## config.mk

```make
export PLATFORM = ihp-sg13g2
export DESIGN_NAME = uart_tx_fifo
export DESIGN_NICKNAME = d
export VERILOG_FILES = /design/src/rtl/uart_tx_fifo.sv
export SDC_FILE = /design/constraint.sdc
export NUM_CORES = 1
export LEC_CHECK = 0
export ABC_AREA = 1
export CORE_MARGIN = 20
export CORE_UTILIZATION = 45
export DETAILED_ROUTE_END_ITERATION = 6
export DONT_BUFFER_PORTS = 1
export PLACE_DENSITY_LB_ADDON = 0.08
export SETUP_SLACK_MARGIN = 0.15
export SLEW_MARGIN = 0
export SYNTH_ARGS = -nofsm -noshare
export SYNTH_HDL_FRONTEND = slang
export SYNTH_SLANG_ARGS = --single-unit
```

## constraint.sdc

```tcl
create_clock -name clk -period 1.3 [get_ports clk]
set_clock_uncertainty 0.1 [all_clocks]
set_input_delay 0.26 -clock clk [delete_from_list [all_inputs] [get_ports clk]]
set_output_delay 0.26 -clock clk [all_outputs]
set_load 0.02 [all_outputs]
```

## src/rtl/uart_tx_fifo.sv

```systemverilog
`default_nettype none
// ============================================================================
// Module  : uart_tx_fifo
// Brief   : FWFT byte buffer feeding uart_tx (DEPTH memory + 1 output register)
// Revision: 1.0
// ============================================================================
module uart_tx_fifo #(
    parameter int AW = 4
) (
    input  logic          clk,
    input  logic          rst,
    input  logic [7:0]    wr_data,
    input  logic          wr_en,
    output logic          full,
    output logic          empty,
    output logic [AW:0]   count,
    output logic          overflow,
    output logic [7:0]    tx_data,
    output logic          tx_valid,
    input  logic          tx_ready
);

    localparam int          DEPTH   = 2**AW;
    localparam logic [AW:0] C_DEPTH = (AW+1)'(DEPTH);

    typedef enum logic {
        S_EMPTY  = 1'b0,
        S_LOADED = 1'b1
    } out_state_t;

    logic [7:0]    mem_q [DEPTH];
    logic [AW-1:0] wr_ptr_q, wr_ptr_d;
    logic [AW-1:0] rd_ptr_q, rd_ptr_d;
    logic [AW:0]   mcnt_q, mcnt_d;
    out_state_t    state_q, state_d;
    logic [7:0]    tx_data_q, tx_data_d;
    logic          overflow_q, overflow_d;

    logic          w_wr_ok;
    logic          w_xfer;
    logic          w_refill;

    // All decisions use pre-edge state, so a write while full is dropped
    // even if the output register refills in the same edge.
    assign full     = (mcnt_q == C_DEPTH);
    assign w_wr_ok  = wr_en && !full;
    assign w_xfer   = (state_q == S_LOADED) && tx_ready;
    assign w_refill = (mcnt_q != '0) && ((state_q == S_EMPTY) || tx_ready);

    always_comb begin
        wr_ptr_d   = wr_ptr_q;
        rd_ptr_d   = rd_ptr_q;
        mcnt_d     = mcnt_q;
        state_d    = state_q;
        tx_data_d  = tx_data_q;
        overflow_d = wr_en && full;

        if (w_wr_ok) begin
            wr_ptr_d = wr_ptr_q + 1'b1;
        end

        case ({w_wr_ok, w_refill})
            2'b10:   mcnt_d = mcnt_q + 1'b1;
            2'b01:   mcnt_d = mcnt_q - 1'b1;
            default: mcnt_d = mcnt_q;
        endcase

        if (w_refill) begin
            rd_ptr_d  = rd_ptr_q + 1'b1;
            tx_data_d = mem_q[rd_ptr_q];
            state_d   = S_LOADED;
        end else if (w_xfer) begin
            state_d   = S_EMPTY;
        end
    end

    always_ff @(posedge clk) begin
        if (!rst) begin
            wr_ptr_q   <= '0;
            rd_ptr_q   <= '0;
            mcnt_q     <= '0;
            state_q    <= S_EMPTY;
            tx_data_q  <= 8'h00;
            overflow_q <= 1'b0;
        end else begin
            wr_ptr_q   <= wr_ptr_d;
            rd_ptr_q   <= rd_ptr_d;
            mcnt_q     <= mcnt_d;
            state_q    <= state_d;
            tx_data_q  <= tx_data_d;
            overflow_q <= overflow_d;
        end
    end

    // Storage array carries no reset; pointers alone define valid contents.
    always_ff @(posedge clk) begin
        if (w_wr_ok) begin
            mem_q[wr_ptr_q] <= wr_data;
        end
    end

    assign tx_valid = (state_q == S_LOADED);
    assign tx_data  = tx_data_q;
    assign overflow = overflow_q;
    assign empty    = (mcnt_q == '0) && !tx_valid;
    assign count    = mcnt_q + {{AW{1'b0}}, tx_valid};

endmodule
`default_nettype wire

```

== Word-level counts from Yosys, hierarchy flattened ==
Memories as Yosys holds them, arrays and structs flattened. A register that Yosys moved wholly into a read port is not among the register bits.
Cells that the tools add are included.
Word-level totals
  register bits: 15
  memory bits (writable): 128
  output and inout port bits: 17
  word-level logic and storage cells: 33
  memories kept: 1
Memories
  mem_q: words 16, width 8, read ports 1, clocked after memory_dff 1, wr ports 1, RTL line 31  | logic [7:0] mem_q [DEPTH];
Cells by class
  $add $sub $neg: 5
  equality and inequality tests: 3
  muxes and demuxes: 5
  bitwise gates (word level): 1
  reductions and logical operators: 13
Operators with widths (number)
  $pmux W5 S2: 1
  $add A4 B1 Y4 const B: 2
  $add A5 B1 Y5: 1
  $add A5 B1 Y5 const B: 1
  $eq A5 B5 Y1 const B: 1
  $logic_and A1 B1 Y1: 5
  $logic_not A5 Y1: 1
  $reduce_bool A5 Y1: 1
  $sub A5 B1 Y5 const B: 1
  $mux W1: 4
  $reduce_bool A2 Y1: 2
  $logic_not A1 Y1: 3
  $eq A2 B1 Y1 const B: 1
  $eq A2 B2 Y1 const B: 1
  $logic_or A1 B1 Y1: 1
  $not A1 Y1: 1

== Longest topological paths before layout ==
Gate-level depths: netlist (run 1).
  depth after elaboration: 5
  mapped depth: 15
  mapped depth without buffers: 13

== Worst setup path before layout (run 1) ==
No wires, ideal clock.
  kind: register to register
  from: register mcnt_q[0]
  to: memory mem_q[15][6]
  setup time: 120 ps
  arrival time: 1108 ps
  required time: 1080 ps
  slack: -28 ps
  cell stages (with the launch flop): 13
  period minus slack after synthesis: 1328 ps
  cells stage by stage: dfrbpq_1 -> buf_16 -> nor2_2 -> nand3_1 -> nand2_2 -> inv_4 -> nand2_2 -> nor2_2 -> inv_4 -> nor2_2 -> buf_8 -> nor2_2 -> a21oi_2
On the way
  cells in the longest elaborated chain, start to end: 5
Ends and longest elaborated chain
  from (decl): RTL line 34  | logic [AW:0] mcnt_q, mcnt_d;
  from (signal assigned): RTL line 88  | mcnt_q <= mcnt_d;
  $eq A5 B5 Y1: RTL line 45  | assign full = (mcnt_q == C_DEPTH);
  $logic_not A1 Y1: RTL line 46  | assign w_wr_ok = wr_en && !full;
  $logic_and A1 B1 Y1: RTL line 46
  $mux W1: RTL line 97  | if (w_wr_ok) begin
  $mux W1 (implied by the code): RTL line 98  | mem_q[wr_ptr_q] <= wr_data;
  to (decl): RTL line 31
No other way between the ends.

== Worst setup path in the final report (run 1) ==
  from: register mcnt_q[0]
  to: output count[2]
On the way
  cells in the longest elaborated chain, start to end: 1
Ends and longest elaborated chain
  $add A5 B1 Y5: RTL line 106  | assign count = mcnt_q + {{AW{1'b0}}, tx_valid};
  to (decl): RTL line 16  | output logic [AW:0] count,
No other way between the ends.

==> impl_metrics.toml, run 1 <==
[clock_network]
htree_levels = 5
clk_latency_ns = 0.38
cts_tree = "built"
cts_buffers = 49
root_buffer = "buf_8"
clockBufferDepth = 3
cts.sinks = 151
clk_pin_slew_ns = 0.03

[worst_setup_path]
slowest_delay_ns = 0.20
ff2ff_path_depth = 12
start_kind = "flop"
cpLargestDelayFamily = "buffers and inverters"
worst-setup-path-type = "reg2out"
crit_path_end_kind = "primary output"
cp_num_buf_inv = 3
critPathSlowestCell = "xnor2_1"
required_ns = 0.94
arrival_ns = 1.12
startpoint = "mcnt_q[0]$_SDFFE_PN0P_"
r2r_slack_ns = -0.10
reg2reg_from = "mcnt_q[1]$_SDFFE_PN0P_"
worstPathMaxFanout = 2
crit_chain = "buf_8 -> nand3_1 -> buf_1 -> buf_2 -> xnor2_1"
r2r_end = "mem_q[11][4]$_DFFE_PP_"

[die]
start_util_pct = 46.27
core_area_um2 = 28260
dieArea_um2 = 44300
ios = 29
die_w_um = 210.5
die_h_um = 210.5
row_count = 44
nWellTaps = 0

[worst_hold_path]
holdPathStages = 2
hold_path.class = "in2reg"
min-delay-start = "wr_data[6]"
hold_end = "mem_q[15][6]$_DFFE_PP_"

[power]
p_leak_nw = 771.7
powerDensity_nw_per_um2 = 941.2
peakVddDrop_v = 0.02889
power_w = 0.01711

[placement]
gp_congestion = 0.4841
pre_cts_slack_ns = -0.2087
portBuffers = 0
dpl.hpwl_mm = 20.53

[synthesis]
ys_types = 30
syn-cell-area_um2 = 13080
ys_seq_area_share_pct = 56.57
yosys_warnings = 1
synthCells = 801
yosys-mux-area-fraction_pct = 0
syn_avg_cell_area_um2 = 16.33
synth_area_leaders = "dfrbpq_1 (57%), o21ai_1 (10%), nand2_1 (8.4%), a21oi_1 (3.7%), nand3_1 (3.6%)"
synth_compound_area_share_pct = 16.36
synth-simple-area-share_pct = 20.68
yosys.area.top_type = "dfrbpq_1"
synth_seq_cells = 151
synth_xor_area_share_pct = 0.6660
yosysTopAreaCellShare_pct = 56.57
synth_comb_area_leader = "simple AND/OR/NAND/NOR gates"

[finish]
n_antenna_cell = 0
final_nets = 1137
final_common_cell = "tiehi"
regArea_um2 = 7406
layout_common_cells = "tiehi (151), o21ai_1 (150), dfrbpq_1 (146)"
final.fill_count = 1418
multiInputGateArea_um2 = 5209
areaGrowthSynthToFinish_pct = 38.99
layout-drive-gt1-share_pct = 23.50

[run_status]
violations = "fanout limit, setup timing"
status = "finished with violations"

[drt]
vias_per_cell = 5.754
drc = 0
post_drt_wl_per_cell_um = 25.75
vias = 6514
drt_iter0_drc = 355
ant_nets = 0
dr.pass1.iters = 4
wl_mm = 29.15

[global_routing]
grt_pass1_vias = 6560
grt_pass1_wl_mm = 45.12
grt_max_degree = 17
antenna_found_initial = 0
grt-ovfl-total = 0
grt_usage_pct = 8.845

[sta]
period_needed_ns = 1.484
setup_slack_ns = -0.1845
slew_headroom_pct = 88.80
slew_viol_final = 0
setup_viol = 123
max_freq_mhz = 673.6
rsz0062_at_grt = "yes"
worstMarginPinSlew_ns = 0.2809
hold_viol = 0
finalCritPeriodShare_pct = 114.2
drv_fanout = 1

[flow_run]
max_cap_violations = 0
-- per-stage QoR --
step | hold WS, ns | TNS (ns) | std cells | cell area, um2 | util (%)
after floorplan | 0.1656 | -0.04101 | 951 | 14260 | -
after global placement | 0.1742 | -0.6129 | 1015 | 14790 | 52.33
after detailed placement | 0.1784 | -1.079 | 1015 | 14790 | 52.33
after CTS | 0.01306 | -3.261 | 1117 | 17840 | 63.12
after global routing | 0.02802 | -21.29 | 1132 | 18170 | 64.31
final | 0.05034 | -6.141 | 1132 | 18170 | 64.31
-- worst reg2reg max path: cells and delay by family (launching register included) --
| family | cells | stage delay [ns] |
|---|---|---|
| buf+inv | 5 | 0.42 |
| compound gates | 1 | 0.08 |
| flops | 1 | 0.19 |
| simple gates | 6 | 0.46 |
-- how the worst max path moves through the flow --
stage,end,depth (start not counted)
floorplan,mem_q[15][6]$_DFFE_PP_,12
CTS,count[4],5
finish,count[2],5
global placement,tx_data[3]$_SDFFE_PN0P_,10
detailed placement,tx_data[3]$_SDFFE_PN0P_,8
global route,count[4],5
-- synthesized netlist by cell type --
cell and number:
nand2_1 152, dfrbpq_1 151, o21ai_1 150, a21oi_1 54
nand3_1 52, nor2_1 40, nand2b_1 37, inv_1 31
buf_1 24, nand2_2 20, buf_2 17, a22oi_1 12
nor3_1 8, a221oi_1 7, buf_4 7, nor2_2 6
nor2b_1 6, xnor2_1 5, inv_2 4, a21oi_2 3
nor3_2 3, and2_1 2, buf_8 2, inv_4 2
a21o_1 1, and3_1 1, buf_16 1, nor2b_2 1
tiehi 1, xor2_1 1
-- cell families after synthesis --
| group | count (synthesis) |
|---|---|
| flip-flops | 151 |
| AND/OR/NAND/NOR | 328 |
| other | 1 |
| AO/OA/AOI/OAI | 227 |
| XOR/XNOR | 6 |
| buffers and inverters | 88 |
-- state kept, by name, indices dropped and copies added (netlist names) --
name      flops
mcnt_q        5
mem_q       128
overflow      1
rd_ptr_q      4
tx_data       8
tx_valid      1
wr_ptr_q      4
-- per-layer routing --
metal	vias up	wire length, um	track usage (%)
Metal5	-	63	0
Metal4	6	1064	0.1890
Metal3	198	12390	13.76
Metal2	2986	15630	22.42
Metal1	3324	-	-
-- layout make-up --
cell class	instances	share of cell area, %
repair buffers	174	14.68
tie cells	151	6.030
inverters	37	1.338
multi-input cells	561	28.66
clock buffers	49	8.276
flip-flops and latches	151	40.75
clock inverters	9	0.2695
-- report_power, final --
| part | switching (W) | total (W) | internal [W] |
|---|---|---|---|
| combinational | 0.00218 | 0.00413 | 0.00196 |
| clock | 0.00164 | 0.00531 | 0.00367 |
| sequential | 0.000362 | 0.00766 | 0.00730 |
| total | 0.00418 | 0.0171 | 0.0129 |
-- repair_timing --
item | CTS | global route
endpoints found under the hold margin | 19 | 1
pin swaps | 36 | 20
setup buffers | 34 | 13
hold buffers | 10 | 1
resized for setup | 165 | 30
setup endpoints to repair | 153 | 154
Power figures use the tool's default switching activity.
==> inputs of run 2 (changes only) <==
- SETUP_SLACK_MARGIN: 0.15 -> 0.2
==> impl_metrics.toml, run 2 (same netlist as run 1, synthesis figures left out) <==
[run_status]
status = "finished with violations"
violations = "fanout limit, setup timing"

[finish]
final_core_util_pct = 66.62
final.fill_count = 1353
final_common_cell = "tiehi"
layout_common_cells = "tiehi (151), o21ai_1 (150), dfrbpq_1 (147)"
layout-drive-gt1-share_pct = 27.34
areaGrowthSynthToFinish_pct = 43.98
largest_reg_flops = 128
n_antenna_cell = 0
final_nets = 1172
top_register = "mem_q"

[die]
start_util_pct = 46.27
die_w_um = 210.5
ios = 29
core_area_um2 = 28260
dieArea_um2 = 44300
nWellTaps = 0
die_h_um = 210.5
row_count = 44

[global_routing]
grt_usage_pct = 8.854
grt-ovfl-total = 0
antenna_found_initial = 0
grt_pass1_wl_mm = 45.30
grt_max_degree = 17
grt_pass1_vias = 6857

[power]
p_int_w = 0.01309
p_leak_nw = 748.6
seq_power_share_pct = 44.0
clockPowerShare_pct = 30.5
power.switching_w = 0.004256
peakVddDrop_v = 0.01299
powerDensity_nw_per_um2 = 921.4
swShare_pct = 24.53
comb_power_share_pct = 25.5

[clock_network]
clockBufferDepth = 3
cts_buffers = 49
clk_latency_ns = 0.37
htree_levels = 5
root_buffer = "buf_8"
cts_tree = "built"
cts.sinks = 151
clk_pin_slew_ns = 0.03

[sta]
hold_viol = 0
worstMarginPinSlew_ns = 0.2733
slew_viol_final = 0
slew_headroom_pct = 89.10
max_freq_mhz = 676.6
setup_slack_ns = -0.1779
finalCritPeriodShare_pct = 113.7
drv_fanout = 1
rsz0062_at_grt = "yes"
period_needed_ns = 1.478
whs_ns = 0.06255
setup_viol = 152

[worst_setup_path]
start_kind = "flop"
crit_path_end_kind = "primary output"
worstPathMaxFanout = 2
required_ns = 0.94
arrival_ns = 1.12
worst-setup-path-type = "reg2out"

[drt]
drc = 0
drt_iter0_drc = 263
dr.pass1.iters = 4
post_drt_wl_per_cell_um = 25.25
ant_nets = 0
vias_per_cell = 5.662
wl_mm = 29.46
vias = 6608

[placement]
portBuffers = 0
gp_congestion = 0.4842
dpl.hpwl_mm = 20.61

[flow_run]
max_cap_violations = 0

[worst_hold_path]
hold_path.class = "in2reg"
## run 2: stage by stage
stage | setup WS, ns | cell area, um2 | TNS [ns] | power (W) | std cells
final | -0.1779 | 18830 | -10.34 | 0.01735 | 1167
after global placement | -0.02764 | 15110 | -0.06974 | 0.01086 | 1025
after global routing | -0.2620 | 18830 | -24.49 | 0.01805 | 1167
after CTS | -0.1870 | 18110 | -2.692 | 0.01683 | 1148
after detailed placement | -0.05364 | 15110 | -0.7076 | 0.01091 | 1025
after floorplan | -0.01603 | 14440 | -0.03902 | 0.009913 | 951
## run 2: path summary, 6_finish.rpt
kind,start,endpoint,slack (ns),depth (start not counted)
max,mcnt_q[1]$_SDFFE_PN0P_,empty,-0.18,8
min,wr_data[6],mem_q[15][6]$_DFFE_PP_,0.06,2
max reg2reg,mcnt_q[1]$_SDFFE_PN0P_,mcnt_q[4]$_SDFFE_PN0P_,-0.17,14
min reg2reg,mem_q[0][5]$_DFFE_PP_,mem_q[0][5]$_DFFE_PP_,0.19,2
## run 2: what timing repair did
action,4_1_cts,5_1_grt
gates resized for setup,129,100
hold buffers,10,0
pin swaps,41,40
endpoints found under the hold margin,19,0
setup endpoints to repair,155,156
setup buffers,55,18
## run 2: critical path, cell delays in order, from the launching register on
cell,delay (ns)
dfrbpq_1,0.18
buf_1,0.07
nor2_2,0.07
buf_1,0.09
nand2_2,0.06
nor2b_2,0.06
buf_2,0.09
inv_2,0.03
nor2_2,0.11
## run 2: layout make-up
type / count / area, um2 / area share [%]
clock buffers: 49 / 1504 / 7.989
clock inverters: 9 / 48.99 / 0.2602
inverters: 37 / 248.6 / 1.320
multi-input cells: 561 / 5345 / 28.39
flip-flops and latches: 151 / 7405 / 39.33
tie cells: 151 / 1096 / 5.821
repair buffers: 209 / 3181 / 16.89
## run 2: per-layer routing
layer   wire [um]  part of all wire [%]  GRT usage (%)  vias to the layer above
Metal5         21                 0.071              0                        -
Metal4       1312                   4.5         0.2884                        2
Metal3      12560                    43          14.16                      184
Metal2      15570                    53          21.84                     3035
Metal1          -                     -              -                     3387
## run 2: power by group through the flow
stage                     clock, W  sequential (W)  combinational [W]
final                      0.00528         0.00764            0.00442
after global routing       0.00554         0.00770            0.00480
after CTS                  0.00531         0.00763            0.00389
after detailed placement         0         0.00767            0.00325
after global placement           0         0.00765            0.00320
after floorplan                  0         0.00758            0.00233
==> inputs of run 3 (changes only) <==
- CORE_UTILIZATION: 45 -> 55
==> impl_metrics.toml, run 3 (same netlist as run 1, synthesis figures left out) <==
[run_status]
status = "finished with violations"
violations = "fanout limit, setup timing"

[drt]
drc = 0
wl_mm = 29.30
drt_iter0_drc = 433
wl_metal4_mm = 1.898
wl_metal3_mm = 11.87
dr.pass1.iters = 5
ant_nets = 0
post_drt_wl_per_cell_um = 26.12
vias = 6644
vias_per_cell = 5.922
wl_metal2_mm = 15.54

[worst_setup_path]
reg2reg_from = "mcnt_q[0]$_SDFFE_PN0P_"
crit_path_end_kind = "flop"
worstPathMaxFanout = 4
start_kind = "flop"
worst-setup-path-type = "reg2reg"
r2r_end = "wr_ptr_q[3]$_SDFFE_PN0P_"
required_ns = 1.46
r2r_slack_ns = -0.20
ff2ff_path_depth = 13
arrival_ns = 1.66

[finish]
largest_reg_flops = 128
final_nets = 1127
top_register = "mem_q"
design_area_um2 = 17990
final_common_cell = "tiehi"
layout_common_cells = "tiehi (151), o21ai_1 (150), dfrbpq_1 (146)"
areaGrowthSynthToFinish_pct = 37.60
layout-drive-gt1-share_pct = 22.19
n_antenna_cell = 0

[placement]
gp_congestion = 0.4632
dpl.hpwl_mm = 20.08
placed_area_um2 = 14890
portBuffers = 0

[worst_hold_path]
min-delay-start = "wr_data[4]"
holdPathStages = 2
hold_end = "mem_q[12][4]$_DFFE_PP_"
hold_path.class = "in2reg"

[die]
die_w_um = 194.2
core_area_um2 = 23220
row_count = 40
ios = 29
dieArea_um2 = 37710
nWellTaps = 0
start_util_pct = 56.30
die_h_um = 194.2

[clock_network]
root_buffer = "buf_8"
cts_buffers = 49
clockBufferDepth = 3
cts.sinks = 151
cts_tree = "built"
htree_levels = 5
clk_latency_ns = 0.38
clk_pin_slew_ns = 0.03

[global_routing]
grt_pass1_wl_mm = 44.38
antenna_found_initial = 0
grt_pass1_vias = 6577
grt_max_degree = 17
grt_usage_pct = 10.34
grt-ovfl-total = 0

[power]
powerDensity_nw_per_um2 = 953.4
p_leak_nw = 491.9
peakVddDrop_v = 0.02292

[sta]
hold_viol = 0
period_needed_ns = 1.499
slew_headroom_pct = 87.69
max_freq_mhz = 666.9
rsz0062_at_grt = "yes"
setup_viol = 142
finalCritPeriodShare_pct = 115.3
setup_slack_ns = -0.1994
whs_ns = 0.07029
slew_viol_final = 0
worstMarginPinSlew_ns = 0.3088
drv_fanout = 1

[flow_run]
max_cap_violations = 0
## run 3: cell types whose count changed in the layout (fill, tap and decap cells not counted), moves of 8 or more
cell	previous run	this run
nor2_1	22	30
buf_2	42	34
buf_8	102	85
nand2_2	63	32
nand2_1	109	140
buf_1	71	49
nor2_2	24	16
## run 3: worst max path at each step
stage,from,to,depth (start not counted)
floorplan,mcnt_q[0]$_SDFFE_PN0P_,mem_q[15][6]$_DFFE_PP_,12
global placement,rd_ptr_q[0]$_SDFFE_PN0P_,tx_data[3]$_SDFFE_PN0P_,8
detailed placement,rd_ptr_q[0]$_SDFFE_PN0P_,tx_data[3]$_SDFFE_PN0P_,8
CTS,mcnt_q[1]$_SDFFE_PN0P_,count[4],6
global route,mcnt_q[0]$_SDFFE_PN0P_,mcnt_q[4]$_SDFFE_PN0P_,13
finish,mcnt_q[0]$_SDFFE_PN0P_,wr_ptr_q[3]$_SDFFE_PN0P_,13
## run 3: layout make-up
type / count / area (um2)
clock buffers: 49 / 1504
fillers: 902 / 5231
flip-flops and latches: 151 / 7406
repair buffers: 164 / 2546
multi-input cells: 561 / 5137
tie cells: 151 / 1096
clock inverters: 9 / 48.99
inverters: 37 / 255.8
## run 3: report_power, final
group	switching, W	internal (W)
sequential	0.000349	0.00730
clock	0.00162	0.00367
combinational	0.00223	0.00199
total	0.00420	0.0130
## run 3: repair_timing
item / in CTS / in global routing
resized for setup: 103 / 51
setup buffers: 30 / 18
pin swaps: 38 / 38
endpoints found under the hold margin: 20 / 0
endpoints found under the setup margin: 154 / 157
hold buffers: 10 / 0
## run 3: stage by stage
step	setup TNS (ns)	total power [W]	utilization (%)	cells	setup WS [ns]
floorplan	-0.03902	0.009913	-	951	-0.01603
global placement	-0.3033	0.01059	64.13	1004	-0.1207
detailed placement	-0.8139	0.01066	64.13	1004	-0.1119
CTS	-5.911	0.01671	75.38	1102	-0.1849
global route	-23.71	0.01781	77.48	1122	-0.2625
finish	-11.21	0.01716	77.48	1122	-0.1994
## run 3: per-layer routing
layer,vias to the layer above,global-route usage (%),part of all wire (%)
Metal5,-,0,0
Metal4,0,0.2753,6.5
Metal3,281,15.34,40
Metal2,3074,27.09,53
Metal1,3289,-,-
## run 3: critical path, cell delays in order (launching register included)
cell	delay, ns
dfrbpq_2	0.19
buf_1	0.08
nor2_2	0.05
nand3_1	0.07
nand2_2	0.10
inv_4	0.05
nand2_2	0.06
nor2_2	0.13
inv_4	0.05
nor2_2	0.17
buf_1	0.11
buf_1	0.08
buf_1	0.09
nor3_1	0.05
